## config.mk

```make
export PLATFORM = asap7
export DESIGN_NAME = imem_program_loader
export DESIGN_NICKNAME = d
export VERILOG_FILES = /design/src/rtl/imem_program_loader_pkg.sv /design/src/rtl/loader_word_assembler.sv /design/src/rtl/imem_program_loader.sv
export SDC_FILE = /design/constraint.sdc
export NUM_CORES = 1
export LEC_CHECK = 0
export ABC_AREA = 1
export BUFFER_PORTS_ARGS = -buffer_cell BUFx3_ASAP7_75t_R
export CORE_MARGIN = 2
export CORE_UTILIZATION = 45
export CORNER = WC
export CTS_CLUSTER_DIAMETER = 50
export DETAILED_ROUTE_END_ITERATION = 10
export PLACE_DENSITY = 0.75
export SLEW_MARGIN = 10
export SYNTH_ARGS = -nofsm -noshare
export SYNTH_HDL_FRONTEND = slang
export SYNTH_HIERARCHICAL = 1
export SYNTH_MINIMUM_KEEP_SIZE = 0
export SYNTH_SLANG_ARGS = --single-unit
```

## constraint.sdc

```tcl
# times in ps, capacitances in fF
create_clock -name clock -period 710 [get_ports clock]
set_clock_uncertainty 10 [all_clocks]
set_input_delay 142 -clock clock [delete_from_list [all_inputs] [get_ports clock]]
set_output_delay 142 -clock clock [all_outputs]
set_load 10 [all_outputs]
```

## src/rtl/imem_program_loader_pkg.sv

```systemverilog
// rtl/imem_program_loader_pkg.sv - shared constants and state encoding for the imem program loader
// IMEM_LOADER_CHECKSUM_EN adds the CKSUM state.
package imem_program_loader_pkg;

  localparam int HDR_W   = 16;
  localparam int BYTE_W  = 8;
  localparam int CKSUM_W = BYTE_W;

  typedef enum logic [2:0] {
    S_HDR_HI = 3'd0,
    S_HDR_LO = 3'd1,
    S_DATA   = 3'd2,
`ifdef IMEM_LOADER_CHECKSUM_EN
    S_CKSUM  = 3'd3,
`endif
    S_DONE   = 3'd4,
    S_ERROR  = 3'd5
  } state_e;

endpackage

```

## src/rtl/loader_word_assembler.sv

```systemverilog
// rtl/loader_word_assembler.sv - packs accepted bytes big-endian into 32-bit words
// Emits a registered one-cycle word-valid pulse after the 4th byte of each word.
module loader_word_assembler
  import imem_program_loader_pkg::*;
(
  input  logic              clock,
  input  logic              reset,
  input  logic              i_clear,
  input  logic              i_accept,
  input  logic [BYTE_W-1:0] i_byte,
  output logic              o_last,
  output logic              o_word_valid,
  output logic [31:0]       o_word
);

  logic [1:0]  r_byte_cnt;
  logic [23:0] r_hold;
  logic        r_word_valid;
  logic [31:0] r_word;

  assign o_last       = i_accept && (r_byte_cnt == 2'd3);
  assign o_word_valid = r_word_valid;
  assign o_word       = r_word;

  always_ff @(posedge clock or negedge reset) begin
    if (!reset) begin
      r_byte_cnt   <= 2'd0;
      r_hold       <= 24'd0;
      r_word_valid <= 1'b0;
      r_word       <= 32'd0;
    end else begin
      r_word_valid <= 1'b0;
      if (i_clear) begin
        r_byte_cnt <= 2'd0;
        r_hold     <= 24'd0;
      end else if (i_accept) begin
        // First byte of a word ends up in [31:24].
        if (r_byte_cnt == 2'd3) begin
          r_word       <= {r_hold, i_byte};
          r_word_valid <= 1'b1;
        end else begin
          r_hold <= {r_hold[15:0], i_byte};
        end
        r_byte_cnt <= r_byte_cnt + 2'd1;
      end
    end
  end

endmodule

```

## src/rtl/imem_program_loader.sv

```systemverilog
// rtl/imem_program_loader.sv - loads instruction memory from a byte stream, then releases the CPU
// Define IMEM_LOADER_CHECKSUM_EN to require a trailing XOR checksum byte.
module imem_program_loader
  import imem_program_loader_pkg::*;
#(
  parameter int INSTR_MEM_SIZE = 32,
  parameter int IMEM_AW        = $clog2(INSTR_MEM_SIZE)
) (
  input  logic               clock,
  input  logic               reset,
  input  logic [7:0]         in_data,
  input  logic               in_valid,
  output logic               in_ready,
  input  logic               start,
  output logic               imem_we,
  output logic [IMEM_AW-1:0] imem_addr,
  output logic [31:0]        imem_wdata,
  output logic               cpu_reset_n,
  output logic               done,
  output logic               error
);

  localparam int WCW = IMEM_AW + 1;
  localparam logic [HDR_W-1:0] MAX_N = HDR_W'(INSTR_MEM_SIZE);
`ifdef IMEM_LOADER_CHECKSUM_EN
  localparam state_e S_IMAGE_END = S_CKSUM;
`else
  localparam state_e S_IMAGE_END = S_DONE;
`endif

  state_e             r_state;
  state_e             w_state_next;
  logic [7:0]         r_hdr_hi;
  logic [HDR_W-1:0]   r_count_n;
  logic [WCW-1:0]     r_word_cnt;
  logic [IMEM_AW-1:0] r_imem_addr;
  logic               r_done;
  logic               r_error;
  logic               r_cpu_run;
  logic               w_accept;
  logic               w_restart;
  logic               w_data_accept;
  logic               w_word_last;
  logic               w_last_word;
  logic [HDR_W-1:0]   w_n_hdr;
`ifdef IMEM_LOADER_CHECKSUM_EN
  logic [CKSUM_W-1:0] r_xor;
`endif

  assign in_ready      = (r_state != S_DONE) && (r_state != S_ERROR);
  assign w_accept      = in_valid && in_ready;
  assign w_restart     = start && !in_ready;
  assign w_data_accept = w_accept && (r_state == S_DATA);
  assign w_n_hdr       = {r_hdr_hi, in_data};
  assign w_last_word   = ({{(HDR_W-WCW){1'b0}}, r_word_cnt} == (r_count_n - HDR_W'(1)));

  assign imem_addr   = r_imem_addr;
  assign cpu_reset_n = r_cpu_run;
  assign done        = r_done;
  assign error       = r_error;

  loader_word_assembler u_word_asm (
    .clock        (clock),
    .reset        (reset),
    .i_clear      (w_restart),
    .i_accept     (w_data_accept),
    .i_byte       (in_data),
    .o_last       (w_word_last),
    .o_word_valid (imem_we),
    .o_word       (imem_wdata)
  );

  always_ff @(posedge clock or negedge reset) begin
    if (!reset) r_state <= S_HDR_HI;
    else        r_state <= w_state_next;
  end

  always_comb begin
    w_state_next = r_state;
    case (r_state)
      S_HDR_HI: if (w_accept) w_state_next = S_HDR_LO;
      S_HDR_LO: begin
        if (w_accept) begin
          if (w_n_hdr > MAX_N)     w_state_next = S_ERROR;
          else if (w_n_hdr == '0)  w_state_next = S_IMAGE_END;
          else                     w_state_next = S_DATA;
        end
      end
      S_DATA: if (w_word_last && w_last_word) w_state_next = S_IMAGE_END;
`ifdef IMEM_LOADER_CHECKSUM_EN
      S_CKSUM: begin
        if (w_accept) w_state_next = ((r_xor ^ in_data) == '0) ? S_DONE : S_ERROR;
      end
`endif
      S_DONE, S_ERROR: if (start) w_state_next = S_HDR_HI;
      default: w_state_next = S_HDR_HI;
    endcase
  end

  always_ff @(posedge clock or negedge reset) begin
    if (!reset) begin
      r_hdr_hi    <= 8'd0;
      r_count_n   <= '0;
      r_word_cnt  <= '0;
      r_imem_addr <= '0;
      r_done      <= 1'b0;
      r_error     <= 1'b0;
      r_cpu_run   <= 1'b0;
    end else begin
      if (w_restart) begin
        r_hdr_hi    <= 8'd0;
        r_count_n   <= '0;
        r_word_cnt  <= '0;
        r_imem_addr <= '0;
      end else if (w_accept) begin
        if (r_state == S_HDR_HI) r_hdr_hi  <= in_data;
        if (r_state == S_HDR_LO) r_count_n <= w_n_hdr;
        if (w_word_last) begin
          r_imem_addr <= r_word_cnt[IMEM_AW-1:0];
          r_word_cnt  <= r_word_cnt + WCW'(1);
        end
      end
      // Status flags track the state being entered so they rise on the deciding edge.
      r_done    <= (w_state_next == S_DONE);
      r_error   <= (w_state_next == S_ERROR);
      r_cpu_run <= (w_state_next == S_DONE);
    end
  end

`ifdef IMEM_LOADER_CHECKSUM_EN
  always_ff @(posedge clock or negedge reset) begin
    if (!reset)        r_xor <= '0;
    else if (w_restart) r_xor <= '0;
    else if (w_accept)  r_xor <= r_xor ^ in_data;
  end
`endif

endmodule

```

Word level (Yosys, flattened, before mapping)
Cells that the tools add are included.

word-level totals
  output and inout port bits = 42
  register bits after elaboration = 99
  bits of input ports = 12
  word-level logic and storage cells = 74

operators by class
  magnitude comparators = 1
  bitwise gates (word level) = 1
  reduce and logical (&&, ||, !) cells = 20
  muxes and demuxes = 27
  add/subtract/negate cells = 3
  equal/unequal tests = 11

operators with widths
  kind                     count
  $mux W24                 3
  $mux W16                 3
  $mux W8                  3
  $mux W3                  6
  $mux W6                  3
  $eq A6 B16 Y1            1
  $gt A16 B6 Y1 const B    1
  $logic_not A16 Y1        1
  $sub A16 B1 Y16 const B  1
  $mux W5                  3
  $eq A3 B3 Y1 const B     4
  $pmux W3 S4              1
  $reduce_bool A2 Y1       5
  $reduce_and A2 Y1        4
  $add A6 B1 Y6 const B    1
  $logic_and A1 B1 Y1      6
  $ne A3 B3 Y1 const B     2
  $mux W2                  2
  $eq A3 B1 Y1 const B     1
  $eq A3 B2 Y1 const B     1
  $logic_not A3 Y1         1
  $mux W1                  3
  $reduce_and A3 Y1        1
  $add A2 B1 Y2 const B    1
  other kinds (5)          5

Depth between registers and ports, before layout
Gate-level depths: netlist of the first run.

  depth in word-level cells = 9
  gate-level depth with buffers = 15
  mapped depth without buffers = 13

Cells and area by module
Netlist of the first run, hierarchy kept.

by module, submodules not included
  module                 cells each  area an instance (µm²)  instances
  loader_word_assembler  311         46.539                  1
  imem_program_loader    262         35.677                  1

Worst setup path before layout of the first run
No wires, ideal clock.

  kind = input to register
  start = in in_valid
  end = reg r_word_cnt[4]
  slack = 48.5 ps
  arrival = 617.4 ps
  stages = 14
  path through = BUFx4f -> BUFx2 -> AND2x2 -> BUFx6f -> NAND2x2 -> BUFx4f -> INVx1 -> NAND2x2 -> NOR2x2 -> NAND2x1 -> NOR2x1 -> AND3x2 -> NOR2x1 -> OA21x2

on the way
  word-level cells in the longest chain between the ends = 5

ends and longest elaborated chain
  what                                 line                         RTL
  start, declared                      imem_program_loader.sv:12    input logic in_valid,
  $logic_and A1 B1 Y1                  imem_program_loader.sv:51    assign w_accept = in_valid && in_ready;
  $logic_and A1 B1 Y1                  imem_program_loader.sv:53    assign w_data_accept = w_accept && (r_state == S_DATA);
  named net w_data_accept              imem_program_loader.sv:42    logic w_data_accept;
  $logic_and A1 B1 Y1                  loader_word_assembler.sv:21  assign o_last = i_accept && (r_byte_cnt == 2'd3);
  named net w_word_last                imem_program_loader.sv:43    logic w_word_last;
  $reduce_bool A2 Y1 (no source line)  --
  $reduce_and A2 Y1 (no source line)   --
  end signal, assigned                 imem_program_loader.sv:120   r_word_cnt <= r_word_cnt + WCW'(1);
  end, declared                        imem_program_loader.sv:35    logic [WCW-1:0] r_word_cnt;

The timed path passes the listed nets, and every way through them passes these cells.
A chain may end at the register's enable or synchronous reset.

Worst setup path after layout of the first run
  start = reg r_state[1]
  end = reg u_word_asm.r_word[31] (netlist: u_word_asm/o_word[31])

on the way
  word-level cells in the longest chain between the ends = 6

ends and longest elaborated chain
  what                                  line                         RTL
  start, declared                       imem_program_loader.sv:31    state_e r_state;
  start signal, assigned                imem_program_loader.sv:75    else r_state <= w_state_next;
  $ne A3 B3 Y1                          imem_program_loader.sv:50    assign in_ready = (r_state != S_DONE) && (r_state != S_ERROR);
  $logic_and A1 B1 Y1 *                 imem_program_loader.sv:50
  $logic_not A1 Y1 *                    imem_program_loader.sv:52    assign w_restart = start && !in_ready;
  $logic_and A1 B1 Y1 *                 imem_program_loader.sv:52
  named net w_restart                   imem_program_loader.sv:41    logic w_restart;
  $not A1 Y1 (no source line) *         --
  $reduce_and A3 Y1 (no source line) *  --
  end signal, assigned                  loader_word_assembler.sv:39  r_word <= {r_hold, i_byte};
  end, declared                         loader_word_assembler.sv:19  logic [31:0] r_word;

The timed path passes the listed nets; every way through them passes the cells marked *.

==> results.ini, run 1 <==
[clock_network]
cts_root_buf = BUFx4
cts_hold_buf = 0
cts_setup_buffers = 0
insertion_delay_ps = 95
cts_tree = built
cts.sinks = 99
cts_made_buffers = 9
cts_resized = 0
clock_path_buffers = 2
cts.clk_slew.worst_paths_ps = 40
htreeDepth = 3

[finish]
mostFrequentLayoutCells = INVx1, DFFASRHQNx1, TIEHIx1
final_nets = 704
final_common_cell = INVx1
finish.utilization_pct = 51.6
drive_above_1_share_pct = 17.4
antenna_cells = 0
syn_to_final_growth_pct = 11.7

[floorplanning]
die_w_um = 17.5
ioPinCount = 54
dieArea_um2 = 307
start_util_pct = 46.2
coreArea_um2 = 178
std_cell_rows = 49
die_h_um = 17.5

[drt]
route.detailed.drc = 0
wirelength_um = 1470
dr.pass1.iters = 4
num_vias = 5128
m4_wirelength_um = 131
top_layer = M5
wl_per_cell_um = 1.85
m2_length_um = 554
m3_length_um = 742
drtAntennaViolNets = 0
viasPerCell = 6.45
drt_iter0_drc = 125

[synth]
avgSynthCellArea_um2 = 0.143
syn_inst = 573
ys_ff_latch = 99
synth_area_um2 = 82.2
yosysWarnings = 33
ys_types = 36
ys_seq_area_share_pct = 45.6

[critical_path]
rr_worst_depth = 8
crit_path_end_kind = flip-flop
start_kind = flip-flop
critPathArrivalTime_ps = 624
reg2reg_from = r_state[1]$_DFF_PN0_
r2r_slack_ps = 142
rr_endpoint = u_word_asm/o_word[31]$_DFFE_PN0P_
crit_path_max_incr_delay_ps = 116
crit_path_start = r_state[1]$_DFF_PN0_
crit_fanout = 19
critical-path-slowest-cell = DFFASRHQNx1
crit_chain = INVx2 > NOR2x1 > NAND2x2 > INVx3 > NOR3x2 > BUFx6f > NAND3x1 > NAND2x1
crit_required_ps = 766
crit_type = flip-flop to flip-flop

[global_route]
grt_overflow = 0
grt_usage_pct = 6.02
grt_pass1_vias = 4766
grt_max_degree = 60
grt_pass1_wl_um = 2410

[power]
p_total_uw = 468
vdd_drop_max_v = 0.00141
p_leak_uw = 0.876
powerDensity_nw_per_um2 = 5100

[job]
maxCapViolCount = 0

[timing]
period_share_pct = 79.9
period_needed_ps = 568
slew_viol_final = 0
worst_pin_slew_ps = 248
setup_violations = 0
fmax_ghz = 1.76
rsz0062_at_grt = false
slew_headroom_pct = 22.5
finalHoldViolCount = 0
setup-tns-final_ps = 0

[placed_design]
gp_congestion = 0.544
io_buffers = 53
dp_hpwl_um = 1110

[run_status]
status = finished, final reports clean

[hold_path]
hold_path.class = primary input to async pin

## registers in the layout, indices dropped and copies added (netlist names)
register / cells
u_word_asm/o_word: 32
u_word_asm/r_hold: 24
r_count_n: 16
r_hdr_hi: 8
r_word_cnt: 6
imem_addr: 5
r_state: 3
u_word_asm/r_byte_cnt: 2
cpu_reset_n: 1
error: 1
u_word_asm/o_word_valid: 1
## cells by family after synthesis
kind of cell / Yosys count / share of synthesized area [%]
AO/OA/AOI/OAI: 123 / 17.3
XOR/XNOR: 6 / 1.21
buffers and inverters: 161 / 11.5
flip-flops: 99 / 45.6
other: 2 / 0.106
AND/OR/NAND/NOR: 182 / 24.3
## power by group
part	leakage [uW]	total, uW	switching, uW	internal (uW)
sequential	0.193	168	24.6	144
combinational	0.656	229	151	77.3
clock	0.0272	70.5	39.6	30.9
total	0.876	468	216	252
## worst max-delay path: cells and delay by family (launching register included)
kind,cells,cell delay [ps]
buffers and inverters,3,177
flip-flops,1,116
AND/OR/NAND/NOR,5,225
## layout make-up
type                            instances  area (um^2)
Tap cell                               98         2.86
Multi-Input combinational cell        311         35.1
Timing Repair Buffer                   59         5.26
Inverter                              113         5.09
Tie cell                               99         4.33
Fill cell                             916         86.0
Sequential cell                        99         37.5
Clock inverter                          1       0.0729
Clock buffer                           15         1.59
## per-stage QoR
step	setup slack, ps	instance area (um^2)	hold WS [ps]	std cells
2_1_floorplan	48.5	86.5	70.8	670
3_3_place_gp	151	90.2	74.2	779
3_5_place_dp	141	90.2	74.9	779
4_1_cts	139	91.9	70.5	795
5_1_grt	121	91.9	63.8	795
6_report	142	91.9	65.2	795
## routing by layer
metal	vias up	track usage, %
M7	-	0
M6	0	0
M5	0	1.85
M4	47	1.77
M3	280	12.2
M2	2876	13.6
M1	1925	-
## how the worst max path moves through the flow
stage	end	slack, ps
after CTS	u_word_asm/o_word[27]$_DFFE_PN0P_	139
after global placement	r_word_cnt[4]$_DFFE_PN0P_	151
after floorplan	r_word_cnt[4]$_DFFE_PN0P_	49
after global routing	u_word_asm/o_word[27]$_DFFE_PN0P_	121
after detailed placement	r_word_cnt[4]$_DFFE_PN0P_	141
final	u_word_asm/o_word[31]$_DFFE_PN0P_	142
## cells in the mapped netlist, drive strengths merged
cell type	n	area [um^2]
DFFASRHQN	99	37.5
TIEHI	2	0.0875
XOR2	5	0.831
OAI21	47	5.48
AO32	20	2.33
AOI211	1	0.175
AND4	2	0.204
AO21	9	0.787
OA21	4	0.408
XNOR2	1	0.160
INV	113	5.09
OR3	1	0.0875
AND3	11	0.977
BUF	48	4.39
AOI21	35	4.08
NOR3	4	0.773
AND2	14	1.22
NOR2	20	1.92
NAND2	86	7.93
OR2	5	0.437
AO22	7	0.919
NAND3	39	6.39
Note: power is estimated with default switching activity, not from simulation.
==> inputs of run 2 (changes only) <==
Settings changed: ABC_AREA 1 to 0, PLACE_DENSITY 0.75 to 0.78.
Clock period 710 ps to 500 ps, I/O delays scaled along.
==> results.ini, run 2 <==
[critical_path]
r2r_slack_ps = 10
crit_path_end_kind = flip-flop
crit_fanout = 4
start_kind = flip-flop
crit_chain = INVx2 > AND3x1 > AND2x2 > AND2x4 > NAND2x1 > AO21x1 > OR5x1 > XOR2x2 > AND2x2
crit_type = flip-flop to flip-flop
crit_path_max_incr_delay_ps = 107
reg2reg_from = r_state[1]$_DFF_PN0_
rr_worst_depth = 9
rr_endpoint = r_word_cnt[5]$_DFFE_PN0P_
crit_top_cell = AND2x2
critPathArrivalTime_ps = 549
critical-path-slowest-cell = DFFASRHQNx1
crit_required_ps = 558

[clock_network]
cts.sinks = 99
cts.clk_slew.worst_paths_ps = 44
cts_tree = built
cts_hold_buf = 0
htreeDepth = 3
clock_path_buffers = 2
cts_made_buffers = 9
insertion_delay_ps = 99
cts_root_buf = BUFx4

[timing]
finalHoldViolCount = 0
period_needed_ps = 490
fmax_ghz = 2.04
slew_viol_final = 0
fin_ws_ps = 9.67
setup_violations = 0
slew_headroom_pct = 43.5
period_share_pct = 98.1
hold_ws_ps = 8.74
setup-tns-final_ps = 0
worst_pin_slew_ps = 181

[global_route]
grt_pass1_vias = 4474
grt_usage_pct = 6.19
grt_max_degree = 46
grt_pass1_wl_um = 2290
grt_overflow = 0

[drt]
num_vias = 4900
drt_iter0_drc = 174
route.detailed.drc = 0
dr.pass1.iters = 3
wl_per_cell_um = 2.00
wirelength_um = 1420
drtAntennaViolNets = 0
viasPerCell = 6.90

[floorplanning]
start_util_pct = 46.6
die_w_um = 16.8
ioPinCount = 54
coreArea_um2 = 158
die_h_um = 16.8
dieArea_um2 = 282
std_cell_rows = 46

[finish]
antenna_cells = 0
syn_to_final_growth_pct = 15.3
final_nets = 625
drive_above_1_share_pct = 26.5
fin_area_um2 = 85.0
largest_register_ffs = 32
mostFrequentLayoutCells = DFFASRHQNx1, TIEHIx1, INVx1

[placed_design]
dp_slack_ps = 7.76
gp_congestion = 0.540
dp_hpwl_um = 1040
io_buffers = 53
place_area_um2 = 82.5

[synth]
syn_inst = 480
synth_common_cells = DFFASRHQNx1, INVx1, AND4x1, BUFx2, AOI21x1
ys_ff_latch = 99
yosysTopAreaCellShare_pct = 50.9
yosysMostFrequentCell = DFFASRHQNx1
ys_types = 41
synthFlopType = DFFASRHQNx1
yosysWarnings = 33
synth_area_um2 = 73.7
synth_area_leaders = DFFASRHQNx1, AND4x1, AOI21x1
ys_seq_area_share_pct = 50.9
avgSynthCellArea_um2 = 0.154
async_flop_share_pct = 100
synth_top_area_cell = DFFASRHQNx1

[power]
powerDensity_nw_per_um2 = 6550
p_total_uw = 557
p_leak_uw = 0.883
vdd_drop_max_v = 0.00240

[hold_path]
hold_path.class = primary input to async pin

[run_status]
status = finished, final reports clean

[job]
maxCapViolCount = 0

==> run 2: logic make-up (layout without fill, tap and decap cells) <==
kind of cell / count (synthesis) / count (layout) / synth area share (%)
AOI/OAI and AO/OA: 113 / 113 / 17.5
xor gates and xnor gates: 13 / 13 / 2.85
other: 2 / 99 / 0.119
and+or+nand+nor: 135 / 135 / 18.0
buffers and inverters: 118 / 159 / 10.6
DFF: 99 / 99 / 50.9
==> run 2: area by class of cell <==
class | count | area, um^2
multi-input combinational | 261 | 28.3
inverter | 69 | 3.09
tie | 99 | 4.33
clock buffer | 11 | 1.27
sequential | 99 | 37.5
tap | 92 | 2.68
clock inverter | 5 | 0.948
timing repair buffer | 74 | 6.81
fill | 781 | 73.3
==> run 2: per-layer routing <==
metal / wire length (um) / up-vias / GRT usage [%]
M6: 0 / 0 / 0
M7: 0 / - / 0
M2: 488 / 2761 / 13.3
M3: 736 / 325 / 12.8
M4: 151 / 42 / 2.43
M1: - / 1772 / -
M5: 44 / 0 / 1.56
==> run 2: how the worst max path moves through the flow <==
stage                                                   end  slack, ps                 start
after global placement    u_word_asm/o_word[25]$_DFFE_PN0P_         13  r_state[1]$_DFF_PN0_
after detailed placement  u_word_asm/o_word[29]$_DFFE_PN0P_          8  r_state[1]$_DFF_PN0_
after floorplan                   r_word_cnt[5]$_DFFE_PN0P_        -57  r_state[1]$_DFF_PN0_
after CTS                 u_word_asm/o_word[30]$_DFFE_PN0P_        0.8  r_state[1]$_DFF_PN0_
after global routing              r_word_cnt[5]$_DFFE_PN0P_       -0.9  r_state[1]$_DFF_PN0_
final                             r_word_cnt[5]$_DFFE_PN0P_         10  r_state[1]$_DFF_PN0_
==> run 2: worst max-delay path: cells and delay by family, from the launching register on <==
| kind | cells | cell delay [ps] |
|---|---|---|
| buffers and inverters | 1 | 22 |
| DFF | 1 | 107 |
| xor gates and xnor gates | 1 | 54 |
| AOI/OAI and AO/OA | 1 | 43 |
| and+or+nand+nor | 6 | 225 |
==> run 2: power by group <==
part / internal, uW / switching, uW
logic: 100 / 111
clock network: 41.6 / 63.7
registers: 200 / 39.6
==> run 2: timing repair <==
action / CTS / global route
endpoints found under the setup margin: 0 / 25
gates resized for setup: 0 / 1
setup buffers: 0 / 3
==> run 2: metrics by stage <==
step	util (%)	cells
finish	53.7	710
global route	53.7	710
CTS	53.5	707
detailed placement	52.1	691
global placement	52.1	691
floorplan	-	577
==> inputs of run 3 (changes only) <==
Settings changed: CAP_MARGIN from default to 20, CORE_UTILIZATION 45 to 29, PLACE_DENSITY 0.78 to 0.59.
==> results.ini, run 3 (same netlist as run 2, synthesis figures left out) <==
[run_status]
status = finished, final reports clean

[finish]
syn_to_final_growth_pct = 16.0
mostFrequentLayoutCells = DFFASRHQNx1, TIEHIx1, INVx1
antenna_cells = 0
fillers = 1186
drive_above_1_share_pct = 27.2
largest_register_ffs = 32
final_nets = 628
finish.utilization_pct = 34.4

[critical_path]
rr_worst_depth = 9
crit_required_ps = 557
rr_endpoint = r_word_cnt[5]$_DFFE_PN0P_
crit_path_end_kind = flip-flop
r2r_slack_ps = 6
critPathArrivalTime_ps = 551
start_kind = flip-flop
reg2reg_from = r_state[1]$_DFF_PN0_
crit_fanout = 4
crit_type = flip-flop to flip-flop

[global_route]
grt_pass1_wl_um = 2440
grt_overflow = 0
grt_pass1_vias = 4477
grt_usage_pct = 4.82
grt_max_degree = 58

[timing]
fmax_ghz = 2.02
setup-tns-final_ps = 0
slew_viol_final = 0
fin_ws_ps = 5.95
finalHoldViolCount = 0
worst_pin_slew_ps = 181
setup_violations = 0
slew_headroom_pct = 43.4
hold_ws_ps = 13.1
period_needed_ps = 494
period_share_pct = 98.8

[floorplanning]
std_cell_rows = 58
ioPinCount = 54
coreArea_um2 = 249
start_util_pct = 29.6
dieArea_um2 = 398
die_h_um = 19.9
die_w_um = 19.9

[clock_network]
clock_path_buffers = 2
cts_tree = built
cts.sinks = 99
cts.clk_slew.worst_paths_ps = 43
cts_made_buffers = 9
htreeDepth = 3
insertion_delay_ps = 98
cts_root_buf = BUFx4

[placed_design]
gp_congestion = 0.549
dp_slack_ps = 6.92
io_buffers = 53
dp_hpwl_um = 1150

[drt]
wirelength_um = 1570
viasPerCell = 6.61
top_layer = M5
num_vias = 4868
drtAntennaViolNets = 0
wl_per_cell_um = 2.14
m2_length_um = 590
route.detailed.drc = 0
m3_length_um = 822
drt_iter0_drc = 157
m4_wirelength_um = 120
dr.pass1.iters = 4

[job]
maxCapViolCount = 0

[power]
powerDensity_nw_per_um2 = 6420
p_leak_uw = 0.883
vdd_drop_max_v = 0.00194

[hold_path]
hold_path.class = primary input to async pin

==> run 3: changes by cell type in the layout (fill, tap and decap cells not counted), moves of 2 or more <==
cell    previous run  this run
BUFx3             52        54
BUFx2             12        18
INVx5              2         0
BUFx6f             8         6
BUFx8              2         0
==> run 3: what timing repair did <==
| item | CTS | global route |
|---|---|---|
| pin swaps | 0 | 1 |
| hold buffers | 0 | 0 |
| setup buffers | 1 | 3 |
| setup endpoints to repair | 1 | 3 |
| gates resized for setup | 0 | 4 |
| gates cloned | 0 | 0 |
==> run 3: how the worst max path moves through the flow <==
stage / startpoint / to / slack [ps] / depth (start not counted)
6_report: r_state[1]$_DFF_PN0_ / r_word_cnt[5]$_DFFE_PN0P_ / 6 / 9
5_1_grt: r_state[1]$_DFF_PN0_ / r_word_cnt[5]$_DFFE_PN0P_ / -2 / 9
4_1_cts: r_state[1]$_DFF_PN0_ / r_word_cnt[5]$_DFFE_PN0P_ / 6 / 9
3_5_place_dp: r_state[1]$_DFF_PN0_ / r_word_cnt[5]$_DFFE_PN0P_ / 7 / 9
3_3_place_gp: r_state[1]$_DFF_PN0_ / r_word_cnt[5]$_DFFE_PN0P_ / 17 / 9
2_1_floorplan: r_state[1]$_DFF_PN0_ / r_word_cnt[5]$_DFFE_PN0P_ / -57 / 11
==> run 3: per-layer routing <==
layer  up-vias  global-route usage (%)
M1        1778                       -
M2        2800                    10.6
M3         251                    10.0
M4          39                    1.67
M5           0                    1.08
M6           0                       0
M7           -                       0
==> run 3: cell type report <==
| class | count | area, um^2 | area share, % |
|---|---|---|---|
| Sequential cell | 99 | 37.5 | 43.9 |
| Multi-Input combinational cell | 261 | 28.5 | 33.4 |
| Timing Repair Buffer | 77 | 6.95 | 8.13 |
| Tie cell | 99 | 4.33 | 5.06 |
| Tap cell | 116 | 3.38 | 3.96 |
| Inverter | 69 | 3.09 | 3.62 |
| Clock buffer | 13 | 1.21 | 1.42 |
| Clock inverter | 3 | 0.481 | 0.563 |
==> run 3: per-stage QoR <==
stage                     area (um^2)  cells  power [uW]
after floorplan                  78.2    577         437
after global routing             85.5    737         568
after global placement           83.3    717         454
after CTS                        85.1    734         549
after detailed placement         83.3    717         456
final                            85.5    737         549
==> run 3: critical path, stage by stage (launching register included) <==
cell and delay (ps):
DFFASRHQNx1 105, INVx2 22, AND3x4 44, AND2x4 29, AND2x4 30, NAND2x1 13
AO21x2 44, OR5x1 83, XOR2x2 55, AND2x2 28
==> run 3: power breakdown <==
part	leakage [uW]	switching [uW]	internal [uW]	total [uW]
registers	0.221	39.0	200	239
clock network	0.0230	60.8	34.2	95.1
logic	0.639	113	100	214
